The PDK used here is ASAP7 with modified .lib files: the timing, capacitance and power values were changed, while the .lef, .gds and wire RC files are unchanged. All results below are for the modified .lib, and differ from what the original PDK gives.

<file path="src/rtl/axi_alu_initiator.sv">
// Initiator side of the byte-wide ALU FIFO channel pair: serialises one
// command as op/a/b write beats, then requests and returns the 9-bit result.
module axi_alu_initiator #(
  parameter int unsigned TIMEOUT = 1024,
  parameter int unsigned CNT_W   = 16
) (
  input  logic             clk,
  input  logic             reset,
  input  logic             cmd_valid,
  output logic             cmd_ready,
  input  logic [2:0]       cmd_op,
  input  logic [7:0]       cmd_a,
  input  logic [7:0]       cmd_b,
  output logic [7:0]       wdata,
  output logic             wvalid,
  input  logic             wready,
  output logic             rvalid,
  input  logic             rready,
  input  logic [8:0]       rdata,
  output logic             res_valid,
  output logic [8:0]       res_data,
  output logic             res_err,
  output logic             busy,
  output logic [CNT_W-1:0] txn_count
);

  // Last WAIT_RES count before the read is abandoned (unused when TIMEOUT is 0)
  localparam logic [CNT_W-1:0] TMO_LAST = CNT_W'(TIMEOUT - 1);

  typedef enum logic [2:0] {
    IDLE,
    SEND_OP,
    SEND_A,
    SEND_B,
    WAIT_RES,
    CAPTURE
  } state_t;

  state_t           state;
  logic [7:0]       a_q;
  logic [7:0]       b_q;
  logic [CNT_W-1:0] tmo_cnt;
  logic [8:0]       res_hold;

  // The FIFO presents rdata only during CAPTURE, which is also the res_valid
  // cycle, so it is forwarded there; res_hold keeps it afterwards.
  assign res_data = (state == CAPTURE) ? rdata : res_hold;

  // Command FSM with registered handshake and result outputs
  always_ff @(posedge clk or posedge reset) begin
    if (reset) begin
      state     <= IDLE;
      a_q       <= 8'h00;
      b_q       <= 8'h00;
      tmo_cnt   <= '0;
      res_hold  <= 9'h000;
      cmd_ready <= 1'b1;
      wvalid    <= 1'b0;
      wdata     <= 8'h00;
      rvalid    <= 1'b0;
      res_valid <= 1'b0;
      res_err   <= 1'b0;
      busy      <= 1'b0;
      txn_count <= '0;
    end else begin
      res_valid <= 1'b0;
      res_err   <= 1'b0;
      case (state)
        IDLE: begin
          cmd_ready <= 1'b1;
          if (cmd_valid && cmd_ready) begin
            a_q       <= cmd_a;
            b_q       <= cmd_b;
            wdata     <= {5'b00000, cmd_op};
            wvalid    <= 1'b1;
            cmd_ready <= 1'b0;
            busy      <= 1'b1;
            state     <= SEND_OP;
          end
        end
        SEND_OP: begin
          if (wready) begin
            wdata <= a_q;
            state <= SEND_A;
          end
        end
        SEND_A: begin
          if (wready) begin
            wdata <= b_q;
            state <= SEND_B;
          end
        end
        SEND_B: begin
          if (wready) begin
            wvalid  <= 1'b0;
            rvalid  <= 1'b1;
            tmo_cnt <= '0;
            state   <= WAIT_RES;
          end
        end
        WAIT_RES: begin
          if (rvalid && rready) begin
            rvalid    <= 1'b0;
            res_valid <= 1'b1;
            txn_count <= txn_count + CNT_W'(1);
            state     <= CAPTURE;
          end else if ((TIMEOUT != 0) && (tmo_cnt == TMO_LAST)) begin
            // Abandon the read; cmd_ready stays low through the error pulse
            rvalid    <= 1'b0;
            res_valid <= 1'b1;
            res_err   <= 1'b1;
            res_hold  <= 9'h000;
            txn_count <= txn_count + CNT_W'(1);
            busy      <= 1'b0;
            state     <= IDLE;
          end else begin
            tmo_cnt <= tmo_cnt + CNT_W'(1);
          end
        end
        CAPTURE: begin
          res_hold  <= rdata;
          cmd_ready <= 1'b1;
          busy      <= 1'b0;
          state     <= IDLE;
        end
        default: begin
          state <= IDLE;
        end
      endcase
    end
  end

endmodule

</file>
<file path="config.mk">
export PLATFORM = asap7
export DESIGN_NAME = axi_alu_initiator
export DESIGN_NICKNAME = d
export VERILOG_FILES = /design/src/rtl/axi_alu_initiator.sv
export SDC_FILE = /design/constraint.sdc
export NUM_CORES = 1
export LEC_CHECK = 0
export BUFFER_PORTS_ARGS = -buffer_cell BUFx2_ASAP7_75t_R
export CAP_MARGIN = 20
export CORE_UTILIZATION = 40
export CORNER = TC
export CTS_BUF_LIST = BUFx4_ASAP7_75t_R BUFx8_ASAP7_75t_R
export CTS_CLUSTER_DIAMETER = 15
export DETAILED_ROUTE_END_ITERATION = 12
export GPL_ROUTABILITY_DRIVEN = 0
export GPL_TIMING_DRIVEN = 0
export PLACE_DENSITY = 0.75
export SLEW_MARGIN = 20
export SYNTH_ARGS = -nofsm -noshare
export SYNTH_HDL_FRONTEND = slang
export SYNTH_SLANG_ARGS = --single-unit
export TC_NLDM_LIB_FILES = /design/modified/asap7sc7p5t_AO_RVT_TT_nldm_211120.lib /design/modified/asap7sc7p5t_INVBUF_RVT_TT_nldm_220122.lib /design/modified/asap7sc7p5t_OA_RVT_TT_nldm_211120.lib /design/modified/asap7sc7p5t_SIMPLE_RVT_TT_nldm_211120.lib /design/modified/asap7sc7p5t_SEQ_RVT_TT_nldm_220123.lib
</file>
<file path="constraint.sdc">
# times in ps, capacitances in fF
create_clock -name clk -period 660 [get_ports clk]
set_clock_uncertainty 10 [all_clocks]
set_input_delay 132 -clock clk [delete_from_list [all_inputs] [get_ports clk]]
set_output_delay 132 -clock clk [all_outputs]
set_load 2 [all_outputs]
</file>
<file path="asap7_excerpts/config.mk">
# Some lines of asap7/config.mk
# The design's config.mk overrides what is set with ?=.
export DONT_USE_CELLS          = *x1p*_ASAP7* *xp*_ASAP7*
export DONT_USE_CELLS          += SDF* ICG*
export IO_PLACER_H             ?= M4
export IO_PLACER_V             ?= M5
export MIN_ROUTING_LAYER       ?= M2
export MIN_CLK_ROUTING_LAYER   ?= M4
export MAX_ROUTING_LAYER       ?= M7
</file>
<file path="asap7_excerpts/tech.lef">
# Some lines of asap7/lef/asap7_tech_1x_201209.lef
LAYER M1
  TYPE ROUTING ;
  DIRECTION VERTICAL ;
  PITCH 0.036 ;
  WIDTH 0.018 ;
END M1
LAYER M2
  TYPE ROUTING ;
  DIRECTION HORIZONTAL ;
  WIDTH 0.018 ;
  PITCH 0.045 0.036 ;
END M2
LAYER M3
  TYPE ROUTING ;
  DIRECTION VERTICAL ;
  PITCH 0.036 ;
  WIDTH 0.018 ;
END M3
LAYER M4
  TYPE ROUTING ;
  DIRECTION HORIZONTAL ;
  PITCH 0.048 ;
  WIDTH 0.024 ;
END M4
LAYER M5
  TYPE ROUTING ;
  DIRECTION VERTICAL ;
  PITCH 0.048 ;
  WIDTH 0.024 ;
END M5
LAYER M6
  TYPE ROUTING ;
  DIRECTION HORIZONTAL ;
  PITCH 0.064 ;
  WIDTH 0.032 ;
END M6
LAYER M7
  TYPE ROUTING ;
  DIRECTION VERTICAL ;
  PITCH 0.064 ;
  WIDTH 0.032 ;
  TYPE ROUTING ;
  DIRECTION VERTICAL ;
END M7
# Some lines of asap7/lef/asap7sc7p5t_28_R_1x_220121a.lef
SITE asap7sc7p5t
  CLASS CORE ;
  SIZE 0.054 BY 0.270 ;
END asap7sc7p5t
</file>
<file path="asap7_excerpts/setRC.tcl">
# Some lines of asap7/setRC.tcl
# kohm/um and fF/um, for estimates until the routed wires are extracted.
set_layer_rc -layer M2 -resistance 4.62311E-02 -capacitance 1.84542E-01
set_layer_rc -layer M3 -resistance 3.63251E-02 -capacitance 1.53955E-01
set_layer_rc -layer M4 -resistance 2.03083E-02 -capacitance 1.89434E-01
set_layer_rc -layer M5 -resistance 1.93005E-02 -capacitance 1.71593E-01
set_layer_rc -layer M6 -resistance 1.18619E-02 -capacitance 1.76146E-01
set_layer_rc -layer M7 -resistance 1.25311E-02 -capacitance 1.47030E-01
set_wire_rc -signal -resistance 3.23151E-02 -capacitance 1.73323E-01
set_wire_rc -clock -resistance 5.13971E-02 -capacitance 1.44549E-01
</file>
<file path="asap7_excerpts/modified/cells.lib">
/* modified .lib (not the original values) */
/* An excerpt, not the whole library; the values are the modified ones that the flow read. Cells:
   for some kinds of gate, the type with the most instances after synthesis of run 1. It also covers
   part of the worst setup path after layout of run 1. Some of that path's arcs have their delay
   table, with only the index points near the path's slews and loads. Of an arc's conditions, only
   those that set its delay on the path are kept. Further tables are examples, with their first few
   index points only. All files have the units and conditions of the first. Other cells, attributes
   and tables are omitted. */
/* /design/modified/asap7sc7p5t_AO_RVT_TT_nldm_211120.lib (modified) */
library (asap7sc7p5t_AO_RVT_TT_nldm_211120) {
  delay_model : table_lookup;
  capacitive_load_unit (1,ff);
  leakage_power_unit : "1pW";
  time_unit : "1ps";
  voltage_unit : "1V";
  input_threshold_pct_fall : 50;
  input_threshold_pct_rise : 50;
  nom_voltage : 0.7;
  output_threshold_pct_fall : 50;
  output_threshold_pct_rise : 50;
  slew_lower_threshold_pct_fall : 10;
  slew_lower_threshold_pct_rise : 10;
  slew_upper_threshold_pct_fall : 90;
  slew_upper_threshold_pct_rise : 90;
  lu_table_template (delay_template_7x7_x1) {
    variable_1 : input_net_transition;
    variable_2 : total_output_net_capacitance;
  }
  cell (AO21x1_ASAP7_75t_R) {
    area : 0.08748;
    leakage_power () {
      value : 197.773;
    }
    pin (Y) {
      direction : output;
      function : "(A1 * A2) + (B)";
      timing () {
        related_pin : "A1";
        timing_sense : positive_unate;
        timing_type : combinational;
        cell_rise (delay_template_7x7_x1) {
          index_1 ("5, 10");
          index_2 ("0.72, 1.44, 2.88");
          values ( \
            "17.5016, 20.9368, 27.1787", \
            "18.6646, 22.098, 28.3343" \
          );
        }
      }
    }
    pin (A1) {
      direction : input;
      capacitance : 0.483742;
      rise_capacitance : 0.483742;
      fall_capacitance : 0.476307;
    }
    pin (A2) {
      direction : input;
      capacitance : 0.495917;
      rise_capacitance : 0.495917;
      fall_capacitance : 0.495561;
    }
    pin (B) {
      direction : input;
      capacitance : 0.496541;
      rise_capacitance : 0.491124;
      fall_capacitance : 0.496541;
    }
  }
}
/* /design/modified/asap7sc7p5t_INVBUF_RVT_TT_nldm_220122.lib (modified) */
library (asap7sc7p5t_INVBUF_RVT_TT_nldm_211120) {
  lu_table_template (delay_template_7x7_x1) {
    variable_1 : input_net_transition;
    variable_2 : total_output_net_capacitance;
  }
  cell (BUFx2_ASAP7_75t_R) {
    area : 0.0729;
    leakage_power () {
      value : 347.886;
    }
    pin (Y) {
      direction : output;
      function : "A";
      timing () {
        related_pin : "A";
        timing_sense : positive_unate;
        timing_type : combinational;
        cell_rise (delay_template_7x7_x1) {
          index_1 ("10, 20, 40, 80, 160");
          index_2 ("1.44, 2.88, 5.76, 11.52");
          values ( \
            "20.4533, 24.0012, 30.6514, 43.0795", \
            "23.9843, 27.5562, 34.0579, 46.4831", \
            "29.8394, 33.5232, 40.0927, 52.5711", \
            "37.7735, 41.567, 48.1842, 60.7296", \
            "48.222, 52.3474, 59.0729, 71.6481" \
          );
        }
      }
    }
    pin (A) {
      direction : input;
      capacitance : 0.486194;
      rise_capacitance : 0.486194;
      fall_capacitance : 0.486149;
    }
  }
  cell (INVx1_ASAP7_75t_R) {
    area : 0.04374;
    leakage_power () {
      value : 110.503;
    }
    pin (Y) {
      direction : output;
      function : "!A";
      timing () {
        related_pin : "A";
        timing_sense : negative_unate;
        timing_type : combinational;
        cell_rise (delay_template_7x7_x1) {
          index_1 ("40, 80");
          index_2 ("2.88, 5.76, 11.52");
          values ( \
            "46.8719, 66.3368, 103.772", \
            "64.3096, 90.1705, 129.402" \
          );
        }
      }
    }
    pin (A) {
      direction : input;
      capacitance : 0.545537;
      rise_capacitance : 0.545537;
      fall_capacitance : 0.545289;
    }
  }
}
/* /design/modified/asap7sc7p5t_OA_RVT_TT_nldm_211120.lib (modified) */
library (asap7sc7p5t_OA_RVT_TT_nldm_211120) {
  lu_table_template (delay_template_7x7_x1) {
    variable_1 : input_net_transition;
    variable_2 : total_output_net_capacitance;
  }
  power_lut_template (power_template_7x7_x1) {
    variable_1 : input_transition_time;
    variable_2 : total_output_net_capacitance;
  }
  cell (OA21x2_ASAP7_75t_R) {
    area : 0.10206;
    leakage_power () {
      value : 309.41;
    }
    pin (Y) {
      direction : output;
      function : "(A1 * B) + (A2 * B)";
      internal_power () {
        related_pin : "B";
        when : "(!A1 * A2)";
        rise_power (power_template_7x7_x1) {
          index_1 ("5, 10");
          index_2 ("1.44, 2.88, 5.76");
          values ( \
            "0.176781, 0.185324, 0.193991", \
            "0.173012, 0.181298, 0.190186" \
          );
        }
      }
    }
    pin (A1) {
      direction : input;
      capacitance : 0.582418;
      rise_capacitance : 0.574502;
      fall_capacitance : 0.582418;
    }
    pin (A2) {
      direction : input;
      capacitance : 0.614136;
      rise_capacitance : 0.61312;
      fall_capacitance : 0.614136;
    }
    pin (B) {
      direction : input;
      capacitance : 0.601287;
      rise_capacitance : 0.601287;
      fall_capacitance : 0.593367;
    }
  }
  cell (OAI21x1_ASAP7_75t_R) {
    area : 0.11664;
    pin (Y) {
      direction : output;
      function : "(!A1 * !A2) + (!B)";
      timing () {
        related_pin : "B";
        timing_sense : negative_unate;
        timing_type : combinational;
        when : "(!A1 * A2)";
        cell_rise (delay_template_7x7_x1) {
          index_1 ("20, 40, 80");
          index_2 ("0.72, 1.44");
          values ( \
            "12.2737, 14.9773", \
            "16.3269, 20.1787", \
            "21.8381, 27.192" \
          );
        }
      }
    }
    pin (A1) {
      direction : input;
      capacitance : 1.16802;
      rise_capacitance : 1.16802;
      fall_capacitance : 1.1519;
    }
    pin (A2) {
      direction : input;
      capacitance : 1.00012;
      rise_capacitance : 1.00012;
      fall_capacitance : 1.00004;
    }
    pin (B) {
      direction : input;
      capacitance : 1.31322;
      rise_capacitance : 1.31098;
      fall_capacitance : 1.31322;
    }
  }
}
/* /design/modified/asap7sc7p5t_SIMPLE_RVT_TT_nldm_211120.lib (modified) */
library (asap7sc7p5t_SIMPLE_RVT_TT_nldm_211120) {
  lu_table_template (delay_template_7x7_x1) {
    variable_1 : input_net_transition;
    variable_2 : total_output_net_capacitance;
  }
  power_lut_template (power_template_7x7_x1) {
    variable_1 : input_transition_time;
    variable_2 : total_output_net_capacitance;
  }
  cell (AND3x1_ASAP7_75t_R) {
    area : 0.08748;
    leakage_power () {
      value : 212.604;
    }
    pin (Y) {
      direction : output;
      function : "(A * B * C)";
      timing () {
        related_pin : "C";
        timing_sense : positive_unate;
        timing_type : combinational;
        cell_rise (delay_template_7x7_x1) {
          index_1 ("80, 160");
          index_2 ("0.72, 1.44, 2.88");
          values ( \
            "62.4247, 69.7258, 82.1874", \
            "74.198, 81.8808, 94.6678" \
          );
        }
      }
    }
    pin (A) {
      direction : input;
      capacitance : 0.631038;
      rise_capacitance : 0.630339;
      fall_capacitance : 0.631038;
    }
    pin (B) {
      direction : input;
      capacitance : 0.591726;
      rise_capacitance : 0.591726;
      fall_capacitance : 0.578978;
    }
    pin (C) {
      direction : input;
      capacitance : 0.59095;
      rise_capacitance : 0.59095;
      fall_capacitance : 0.577026;
    }
  }
  cell (NAND2x1_ASAP7_75t_R) {
    area : 0.08748;
    leakage_power () {
      value : 139.59;
    }
    pin (Y) {
      direction : output;
      function : "(!A) + (!B)";
      timing () {
        related_pin : "B";
        timing_sense : negative_unate;
        timing_type : combinational;
        cell_fall (delay_template_7x7_x1) {
          index_1 ("20, 40, 80, 160");
          index_2 ("0.72, 1.44, 2.88");
          values ( \
            "13.3827, 17.1725, 23.2469", \
            "16.9038, 22.138, 30.3489", \
            "20.9352, 28.0181, 39.3267", \
            "25.244, 34.873, 50.3894" \
          );
        }
      }
      internal_power () {
        related_pin : "B";
        rise_power (power_template_7x7_x1) {
          index_1 ("5, 10");
          index_2 ("0.72, 1.44, 2.88");
          values ( \
            "0.151238, 0.157254, 0.162127", \
            "0.145288, 0.150002, 0.155454" \
          );
        }
      }
    }
    pin (A) {
      direction : input;
      capacitance : 0.712932;
      rise_capacitance : 0.712932;
      fall_capacitance : 0.686859;
    }
    pin (B) {
      direction : input;
      capacitance : 0.713038;
      rise_capacitance : 0.711967;
      fall_capacitance : 0.713038;
    }
  }
  cell (NOR2x1_ASAP7_75t_R) {
    area : 0.08748;
    leakage_power () {
      value : 156.74;
    }
    pin (Y) {
      direction : output;
      function : "(!A * !B)";
      timing () {
        related_pin : "A";
        timing_sense : negative_unate;
        timing_type : combinational;
        cell_rise (delay_template_7x7_x1) {
          index_1 ("5, 10");
          index_2 ("0.72, 1.44, 2.88");
          values ( \
            "14.434, 18.7974, 27.3933", \
            "16.7724, 21.1703, 29.8108" \
          );
        }
      }
    }
    pin (A) {
      direction : input;
      capacitance : 0.901224;
      rise_capacitance : 0.867369;
      fall_capacitance : 0.901224;
    }
    pin (B) {
      direction : input;
      capacitance : 0.915462;
      rise_capacitance : 0.915462;
      fall_capacitance : 0.913239;
    }
  }
  cell (OR3x1_ASAP7_75t_R) {
    area : 0.08748;
    leakage_power () {
      value : 229.185;
    }
    pin (Y) {
      direction : output;
      function : "(A) + (B) + (C)";
      timing () {
        related_pin : "A";
        timing_sense : positive_unate;
        timing_type : combinational;
        cell_rise (delay_template_7x7_x1) {
          index_1 ("5, 10, 20");
          index_2 ("0.72, 1.44");
          values ( \
            "14.103, 17.3469", \
            "15.8792, 19.117", \
            "18.9267, 22.1723" \
          );
        }
      }
    }
    pin (A) {
      direction : input;
      capacitance : 0.419971;
      rise_capacitance : 0.419971;
      fall_capacitance : 0.418483;
    }
    pin (B) {
      direction : input;
      capacitance : 0.392674;
      rise_capacitance : 0.384638;
      fall_capacitance : 0.392674;
    }
    pin (C) {
      direction : input;
      capacitance : 0.392877;
      rise_capacitance : 0.384091;
      fall_capacitance : 0.392877;
    }
  }
  cell (TIEHIx1_ASAP7_75t_R) {
    area : 0.04374;
    leakage_power () {
      value : 1.36786;
    }
    pin (H) {
      direction : output;
      function : "1";
    }
  }
  cell (XNOR2x1_ASAP7_75t_R) {
    area : 0.17496;
    leakage_power () {
      value : 483.284;
    }
    pin (Y) {
      direction : output;
      function : "(A * B) + (!A * !B)";
      timing () {
        related_pin : "A";
        timing_sense : positive_unate;
        timing_type : combinational;
        when : "B";
        cell_rise (delay_template_7x7_x1) {
          index_1 ("5, 10");
          index_2 ("0.72, 1.44, 2.88");
          values ( \
            "27.2562, 30.3289, 35.2318", \
            "29.2861, 32.2236, 37.2392" \
          );
        }
      }
    }
    pin (A) {
      direction : input;
      capacitance : 1.30682;
      rise_capacitance : 1.27827;
      fall_capacitance : 1.30682;
    }
    pin (B) {
      direction : input;
      capacitance : 1.30406;
      rise_capacitance : 1.29468;
      fall_capacitance : 1.30406;
    }
  }
}
/* /design/modified/asap7sc7p5t_SEQ_RVT_TT_nldm_220123.lib (modified) */
library (asap7sc7p5t_SEQ_RVT_TT_nldm_220123) {
  lu_table_template (delay_template_7x7) {
    variable_1 : input_net_transition;
    variable_2 : total_output_net_capacitance;
  }
  power_lut_template (passive_power_template_7x1) {
    variable_1 : input_transition_time;
  }
  cell (DFFASRHQNx1_ASAP7_75t_R) {
    area : 0.37908;
    leakage_power () {
      value : 438.604;
    }
    pin (QN) {
      direction : output;
      function : "IQN";
      timing () {
        related_pin : "CLK";
        timing_sense : non_unate;
        timing_type : rising_edge;
        cell_fall (delay_template_7x7) {
          index_1 ("20, 40");
          index_2 ("1.44, 2.88");
          values ( \
            "94.1932, 107.736", \
            "102.634, 116.181" \
          );
        }
      }
    }
    pin (CLK) {
      direction : input;
      capacitance : 0.467528;
      rise_capacitance : 0.467528;
      fall_capacitance : 0.465707;
      internal_power () {
        when : "(!D * !RESETN * !SETN * !QN)";
        rise_power (passive_power_template_7x1) {
          index_1 ("5, 10, 20");
          values ( \
            "0.312406, 0.309006, 0.303297" \
          );
        }
      }
    }
    pin (D) {
      direction : input;
      capacitance : 0.567296;
      rise_capacitance : 0.567296;
      fall_capacitance : 0.564343;
    }
    pin (RESETN) {
      direction : input;
      capacitance : 0.747188;
      rise_capacitance : 0.747188;
      fall_capacitance : 0.744697;
    }
    pin (SETN) {
      direction : input;
      capacitance : 1.09024;
      rise_capacitance : 1.08801;
      fall_capacitance : 1.09024;
    }
    ff (IQN,IQNN) {
      clear : "!SETN";
      clocked_on : "CLK";
      next_state : "!D";
      preset : "!RESETN";
    }
  }
}
</file>
Results with the modified .lib:
### Word-level counts from Yosys, hierarchy flattened

Cells that the tools add are included.
W data, S select, Z words.

| word-level totals | value |
|---|---|
| memories kept | 0 |
| bits in latches | 0 |
| bits in read-only memories | 0 |
| bits of input ports | 33 |
| logic and storage cells | 85 |
| flip-flop bits (word level) | 74 |
| output and inout port bits | 39 |
| RAM bits | 0 |

| operators by class | value |
|---|---|
| add/sub/neg operators | 2 |
| reduce and logical (&&, ||, !) cells | 19 |
| shift operators | 0 |
| $mul | 0 |
| divide/modulo/power cells | 0 |
| multiplexer cells | 37 |
| bitwise gates (word level) | 0 |
| equality and inequality tests | 14 |
| order comparisons | 0 |

Operator list:

| kind | number |
|---|---|
| $mux W16 | 5 |
| $add A16 B1 Y16 const B | 2 |
| $pmux W16 S2 | 1 |
| $mux W9 | 3 |
| $mux W8 | 3 |
| $pmux W8 S3 | 1 |
| $mux W3 | 6 |
| $pmux W9 S2 | 1 |
| $eq A16 B10 Y1 const B | 1 |
| $pmux W3 S5 | 1 |
| $ne A2 B2 Y1 const B | 7 |
| $mux W1 | 12 |
| $reduce_and A4 Y1 | 3 |
| $reduce_bool A2 Y1 | 5 |
| $reduce_and A3 Y1 | 3 |
| $eq A3 B2 Y1 const B | 2 |
| $eq A3 B3 Y1 const B | 2 |
| $pmux W1 S2 | 3 |
| $reduce_bool A3 Y1 | 2 |
| $reduce_and A5 Y1 | 1 |
| $reduce_and A2 Y1 | 2 |
| $eq A3 B1 Y1 const B | 1 |
| $logic_not A3 Y1 | 1 |
| $ne A3 B3 Y1 const B | 1 |
| other kinds (2) | 3 |

### Logic depth before layout (Yosys ltp)

Gate-level depths: netlist of run 1.

| depth | value |
|---|---|
| depth after elaboration | 4 |
| gate-level depth with buffers | 8 |
| gate-level depth less buffers | 5 |

### Worst setup path before layout of run 1

No wires, ideal clock.

| path | value |
|---|---|
| kind | flip-flop to output port |
| start point | register state[0] |
| end point | output res_data[0] |
| buffers on the path | 2 |
| data arrival time | 343.9 ps |
| stages on the path, launching flop included | 7 |
| required time | 518.0 ps |
| slack | 174.1 ps |
| path through | DFFASRHQNx1 INVx1 AND3x1 BUFx2 BUFx2 NAND2x1 OAI21x1 |

| on the way | value |
|---|---|
| word-level cells in the longest chain between the ends | 2 |

Ends and longest elaborated chain:

| element | line | RTL |
|---|---|---|
| start: declaration | 39 | `state_t state;` |
| start signal: assignment | 52 | `state <= IDLE;` |
| start signal: assignment | 78 | `state <= SEND_OP;` |
| start signal: assignment | 84 | `state <= SEND_A;` |
| $eq A3 B3 Y1 | 47 | `assign res_data = (state == CAPTURE) ? rdata : res_hold;` |
| $mux W9 | 47 |  |
| end: declaration | 21 | `output logic [8:0] res_data,` |

Every way passes these cells.

### Final worst setup path of run 1

Same ends and word-level chain as after synthesis.

### The excerpt's cells in the synthesized netlist of run 1

Cells by type:

| cell | number | area (um^2) |
|---|---|---|
| DFFASRHQNx1 | 74 | 28.052 |
| INVx1 | 48 | 2.100 |
| NAND2x1 | 35 | 3.062 |
| OA21x2 | 31 | 3.164 |
| OAI21x1 | 27 | 3.149 |
| OR3x1 | 22 | 1.925 |
| BUFx2 | 17 | 1.239 |
| AO21x1 | 16 | 1.400 |
| XNOR2x1 | 12 | 2.100 |
| AND3x1 | 12 | 1.050 |
| NOR2x1 | 8 | 0.700 |
| TIEHIx1 | 1 | 0.044 |
| other types (23) | 79 | 10.570 |
| all cells | 382 | 58.553 |

### Slew, load and delay along the final worst setup path of run 1

Extracted parasitics: loads include the wires, and delays are computed at the effective capacitance, not at the whole load.

| start of the path | value |
|---|---|
| kind | flip-flop to output port |
| clock arrival at the launching flip-flop | 69.3 ps |

Arcs:

| cell | arc | edges | input wire delay (ps) | input transition (ps) | load capacitance (fF) | arc delay (ps) | arrival at the output (ps) |
|---|---|---|---|---|---|---|---|
| DFFASRHQNx1 | CLK->QN | rise->fall | 0.0 | 27.4 | 1.92 | 101.7 | 171.0 |
| INVx1 | A->Y | fall->rise | 0.2 | 47.4 | 6.49 | 75.2 | 246.4 |
| AND3x1 | C->Y | rise->rise | 0.4 | 109.4 | 0.89 | 68.4 | 315.3 |
| BUFx2 | A->Y | rise->rise | 0.1 | 29.2 | 7.44 | 39.8 | 355.2 |
| BUFx2 | A->Y | rise->rise | 1.3 | 41.6 | 10.85 | 51.0 | 407.4 |
| NAND2x1 | B->Y | rise->fall | 1.2 | 58.1 | 2.80 | 33.8 | 442.4 |
| OAI21x1 | B->Y | fall->rise | 0.1 | 41.1 | 0.59 | 15.8 | 458.3 |
| BUFx2 | A->Y | rise->rise | 0.0 | 28.2 | 2.23 | 28.3 | 486.6 |

| at the end point | value |
|---|---|
| data arrival time | 486.9 ps |
| required time | 518.0 ps |
| slack | 31.1 ps |

Results with the modified .lib:
==> flow_summary_export.csv, run 1 <==
group,metric,value,unit
place,port_buffers,71,
yosys,synth_flop_cell,"DFFASRHQNx1",
clock_tree,numCtsBuffers,9,
sta,min_period,629,ps
clock_tree,cts-root-buf,"BUFx4",
yosys,netlist.area_leader.share,0.479,
layout,num-nets-final,572,
layout,ff_latch_area,28.1,sq um
clock_tree,cts.sink_count,74,
layout,antenna_cells,0,
floorplanning,die_y,14.1,microns
sta,worstMarginPinSlew,109,ps
routing,wl_m2,413,microns
layout,final_area,72.0,sq um
layout,fillers,695,
critical_path,arrival,487,ps
clock_tree,ctsResizeCount,0,
sta,final.period_utilization,0.953,
clock_tree,cts_tree,"done",
routing,num_vias,4089,
global_route,grt_usage,0.0707,
flow_run,cap_viol_max_count,0,
layout,mostFrequentLayoutCell,"BUFx2",
power_and_ir_drop,ir_worst_vdd,0.00234,V
global_route,grt_pass1_wl,1810,microns
routing,wire_per_inst,1.74,microns
place,dp_slack,116,ps
floorplanning,start_util,0.409,
clock_tree,postCtsSetupBuffers,0,
global_route,grt_max_degree,29,
floorplanning,die_w,14.1,microns
layout,layout_common_cells,"88 x BUFx2, 74 x DFFASRHQNx1, 74 x TIEHIx1",
yosys,ys_top_cells_by_area,"DFFASRHQNx1 48%, OA21x2 5.4%, OAI21x1 5.4%",
yosys,ys_warn_count,1,
layout,syn2layout_area_growth,22.9,%
power_and_ir_drop,power,0.573,mW
routing,drt_iter0_markers,138,
yosys,ys_types,35,
yosys,avgSynthCellArea,0.153,sq um
floorplanning,num_rows,44,
clock_tree,hold_buffers,0,
sta,fin_ws,31.1,ps
routing,antenna_left,0,
sta,setup_violations,0,
layout,finish.utilization,0.503,
clock_tree,clk_latency,69,ps
sta,drv_slew,0,
critical_path,worstSetupPathType,"reg2out",
hold_path,hp-class,"in2async",
yosys,synthArstFlopShare,1.00,
layout,stdcell_count,632,
yosys,ys_seq_area_frac,0.479,
critical_path,required,518,ps
routing,m3_length,526,microns
sta,setup_tns,0,ps
yosys,syn_area,58.6,sq um
sta,holdWs,56.1,ps
floorplanning,coreArea,143,sq um
place,placed_cells,616,
sta,fmax,1590,MHz
sta,slew_headroom,0.658,
global_route,grt_pass1_vias,3890,
sta,grt_setup_unrepaired,"no",
global_route,gr-total-overflow,0,
clock_tree,htree_num_levels,3,
power_and_ir_drop,p_leak,102,nW
routing,viasPerCell,6.47,
routing,wl,1100,microns
layout,multi_input_area,26.4,sq um
clock_tree,clock_path_buffers,2,
floorplanning,ios,72,
floorplanning,die_area,199,sq um
yosys,ys_seq_elements,74,
place,placed_area,70.2,sq um
routing,wl_m4,118,microns
power_and_ir_drop,powerDensity,7960,nW/um^2
critical_path,crit_path_max_fanout,10,
place,hpwl,834,microns
yosys,yosys.area.top_type,"DFFASRHQNx1",
layout,drive_above_1_share,0.322,
routing,first_pass_iters,4,
routing,drc,0,
yosys,synth_cells,382,
outcome,status,"finished clean",
sta,hold_violations,0,
clock_tree,clkTransAtPathRegs,27,ps
critical_path,cp-start-kind,"flop",
critical_path,critPathCaptureType,"primary output",
-- state kept, by name, indices dropped and copies added (netlist names) --
register   cells
wvalid         1
res_hold       9
rvalid         1
busy           1
wdata          8
b_q            8
tmo_cnt       16
res_valid      1
txn_count     16
state          3
res_err        1
a_q            8
cmd_ready      1
-- power by group --
part / internal, mW / leakage (nW) / switching [mW]
combinational: 0.126 / 77.7 / 0.126
sequential: 0.200 / 19.8 / 0.0285
clock: 0.0420 / 4.57 / 0.0503
-- layer usage --
layer  global-route usage  part of all wire  up-vias
M2                  0.158              0.37     2275
M5                 0.0232             0.039        0
M1                      -                 -     1533
M7                      0                 0        -
M6                      0                 0        0
M3                  0.135              0.48      235
M4                 0.0306              0.11       46
-- kinds of logic (layout without fill, tap and decap cells) --
group,after synthesis,count (layout),synth area share
AO/OA/AOI/OAI,111,111,0.233
XOR/XNOR,16,16,0.0468
buffers and inverters,71,160,0.0690
flip-flops,74,74,0.479
AND/OR/NAND/NOR,109,109,0.172
other,1,74,0.000747
-- area by class of cell --
| cell class | count | area share |
|---|---|---|
| inverter | 49 | 0.0306 |
| tap | 88 | 0.0356 |
| tie | 74 | 0.0450 |
| clock buffer | 10 | 0.0142 |
| clock inverter | 6 | 0.0109 |
| sequential | 74 | 0.390 |
| buffer | 22 | 0.0261 |
| multi-input combinational | 236 | 0.367 |
| timing repair buffer | 73 | 0.0808 |
-- cell usage after synthesis (all sizes together) (5+ instances only) --
cell        n
DFFASRHQN  74
INV        49
NAND2      35
OA21       31
OAI21      27
BUF        22
OR3        22
AO21       16
XNOR2      16
AND3       12
OR4        11
AND2       10
AO211       9
NOR2        8
OAI22       7
AO22        6
OR5         5
-- critical path: stages, from the launching register on --
cell and delay, ps:
DFFASRHQNx1 102, INVx1 75, AND3x1 68, BUFx2 40, BUFx2 51, NAND2x1 34
OAI21x1 16, BUFx2 28
-- path summary, 6_finish.rpt --
check	from	end	slack, ps	depth (start not counted)
max reg2reg	state[1]$_DFFE_PP0P_	tmo_cnt[5]$_DFFE_PP0P_	203	7
max in group asynchronous	reset	b_q[1]$_DFFE_PP0P_	467	4
min	reset	res_hold[0]$_DFFE_PP0P_	56	2
min reg2reg	busy$_DFFE_PP0P_	busy$_DFFE_PP0P_	72	1
min in group clk	cmd_b[0]	b_q[0]$_DFFE_PP0P_	67	2
max	state[0]$_DFFE_PP0P_	res_data[0]	31	7
Power figures use the tool's default switching activity.
==> run 2, diff against run 1 <==
CTS_BUF_LIST = BUFx4_ASAP7_75t_R   (was BUFx4_ASAP7_75t_R BUFx8_ASAP7_75t_R)
GPL_TIMING_DRIVEN = default   (was 0)
TNS_END_PERCENT = 30   (was default)
Results with the modified .lib:
==> run 2 against run 1 <==
Compared with the run above: cell area is 3.3% lower; maximum frequency rose by 5.9%; count of clock-buffer cells in the layout down 1; non-clock buffer count down 18; total power decreased by 3.3%; clock power down 8.6%; sequential share of layout area is 1.3 points higher; worst setup slack improved by 35 ps; hold slack improved by 13 ps; wire length is 2.9% lower.
==> flow_summary_export.csv, run 2 (synthesis gave the netlist of run 1 again) <==
group,metric,value,unit
sta,setup_violations,0,
floorplanning,start_util,0.409,
critical_path,critPathCaptureType,"primary output",
place,port_buffers,71,
critical_path,cp-start-kind,"flop",
floorplanning,die_y,14.1,microns
power_and_ir_drop,p_leak,92.4,nW
power_and_ir_drop,powerDensity,7970,nW/um^2
global_route,grt_pass1_vias,3766,
critical_path,crit_buf_inv,4,
place,dp_slack,130,ps
global_route,grt_usage,0.0688,
layout,syn2layout_area_growth,18.8,%
sta,setup_tns,0,ps
global_route,gr-total-overflow,0,
clock_tree,clk_latency,69,ps
power_and_ir_drop,p_int,0.355,mW
critical_path,critPathMostFrequentCell,"BUFx3",
outcome,status,"finished clean",
critical_path,arrival,452,ps
hold_path,hold_start,"cmd_b[0]",
sta,slew_headroom,0.358,
routing,first_pass_iters,3,
routing,num_vias,4050,
critical_path,reg2reg_to,"tmo_cnt[4]$_DFFE_PP0P_",
clock_tree,ctsResizeCount,0,
clock_tree,cts_tree,"done",
routing,antenna_left,0,
critical_path,slowest_delay,86,ps
power_and_ir_drop,switching_power,0.199,mW
hold_path,holdPathStages,2,
sta,worstMarginPinSlew,205,ps
critical_path,crit_path_max_fanout,18,
routing,wl,1070,microns
hold_path,hp-class,"in2reg",
layout,layout_common_cells,"74 x DFFASRHQNx1, 74 x TIEHIx1, 71 x BUFx2",
flow_run,cap_viol_max_count,0,
power_and_ir_drop,pwr-share-seq,0.416,
sta,fmax,1680,MHz
sta,drv_slew,0,
critical_path,worstSetupPathType,"reg2out",
power_and_ir_drop,clkPwrFrac,0.152,
layout,num-nets-final,554,
critical_path,r2r-start,"state[1]$_DFFE_PP0P_",
sta,hold_violations,0,
floorplanning,ios,72,
critical_path,path_cells,"BUFx3 -> INVx1 -> AND3x1 -> BUFx3 -> NAND2x1 -> OAI21x1 -> BUFx2",
clock_tree,numCtsBuffers,9,
critical_path,cpMaxStageDelayCell,"DFFASRHQNx1",
power_and_ir_drop,ir_worst_vdd,0.00207,V
floorplanning,die_w,14.1,microns
routing,drc,0,
clock_tree,hold_buffers,0,
clock_tree,cts.sink_count,74,
layout,drive_above_1_share,0.297,
hold_path,holdPathEnd,"b_q[0]$_DFFE_PP0P_",
critical_path,reg2reg_slack,122,ps
global_route,grt_max_degree,42,
sta,grt_setup_unrepaired,"no",
layout,antenna_cells,0,
global_route,grt_pass1_wl,1790,microns
critical_path,critPathTopFamily,"buffers and inverters",
power_and_ir_drop,switching_share,0.359,
routing,wire_per_inst,1.75,microns
clock_tree,postCtsSetupBuffers,0,
layout,reg.largest.list,"tmo_cnt (16), txn_count (16), res_hold (9)",
clock_tree,cts-root-buf,"BUFx4",
place,hpwl,798,microns
sta,fin_ws,66.2,ps
routing,viasPerCell,6.61,
clock_tree,clock_path_buffers,2,
sta,min_period,594,ps
floorplanning,num_rows,44,
critical_path,rr_worst_depth,5,
clock_tree,htree_num_levels,3,
power_and_ir_drop,combPwrFrac,0.432,
critical_path,required,518,ps
floorplanning,die_area,199,sq um
layout,fillers,708,
floorplanning,coreArea,143,sq um
routing,drt_iter0_markers,85,
clock_tree,clkTransAtPathRegs,27,ps
sta,final.period_utilization,0.900,
run 2: metrics by stage:
step	utilization	power (mW)	instance area (sq um)	cells	hold WS (ps)
after floorplan	-	0.428	61.8	455	69.0
after global placement	0.476	0.471	68.2	598	72.0
after detailed placement	0.476	0.475	68.2	598	73.1
after CTS	0.486	0.556	69.6	613	68.8
after global routing	0.486	0.576	69.6	613	64.5
final	0.486	0.554	69.6	613	69.0
run 2: worst max path at each step:
stage | from | end | cells after the start | slack [ps]
6_report | state[0]$_DFFE_PP0P_ | res_data[7] | 7 | 66
5_1_grt | state[0]$_DFFE_PP0P_ | res_data[7] | 7 | 40
4_1_cts | state[0]$_DFFE_PP0P_ | res_data[7] | 7 | 66
3_5_place_dp | state[1]$_DFFE_PP0P_ | txn_count[9]$_DFFE_PP0P_ | 5 | 130
3_3_place_gp | state[1]$_DFFE_PP0P_ | txn_count[9]$_DFFE_PP0P_ | 5 | 145
2_1_floorplan | state[0]$_DFFE_PP0P_ | res_data[0] | 6 | 174
run 2: power groups by stage:
stage / logic, mW / clock network (mW) / registers (mW)
floorplan: 0.198 / 0 / 0.230
finish: 0.239 / 0.0844 / 0.230
global route: 0.253 / 0.0900 / 0.233
CTS: 0.240 / 0.0857 / 0.231
global placement: 0.236 / 0 / 0.234
detailed placement: 0.240 / 0 / 0.235
run 2: cell type report:
type	instances	area, sq um	area share
Timing Repair Buffer	77	5.70	0.0819
Multi-Input combinational cell	236	26.4	0.380
Tap cell	88	2.57	0.0369
Clock buffer	9	0.919	0.0132
Sequential cell	74	28.1	0.403
Tie cell	74	3.24	0.0465
Inverter	49	2.19	0.0314
Clock inverter	6	0.496	0.00712
run 2: routing by layer:
metal / vias to the layer above / global-route usage / wire length [microns]
M6: 0 / 0 / 0
M2: 2257 / 0.162 / 408
M5: 0 / 0.0239 / 43
M3: 246 / 0.126 / 507
M1: 1496 / - / -
M7: - / 0 / 0
M4: 51 / 0.0265 / 111
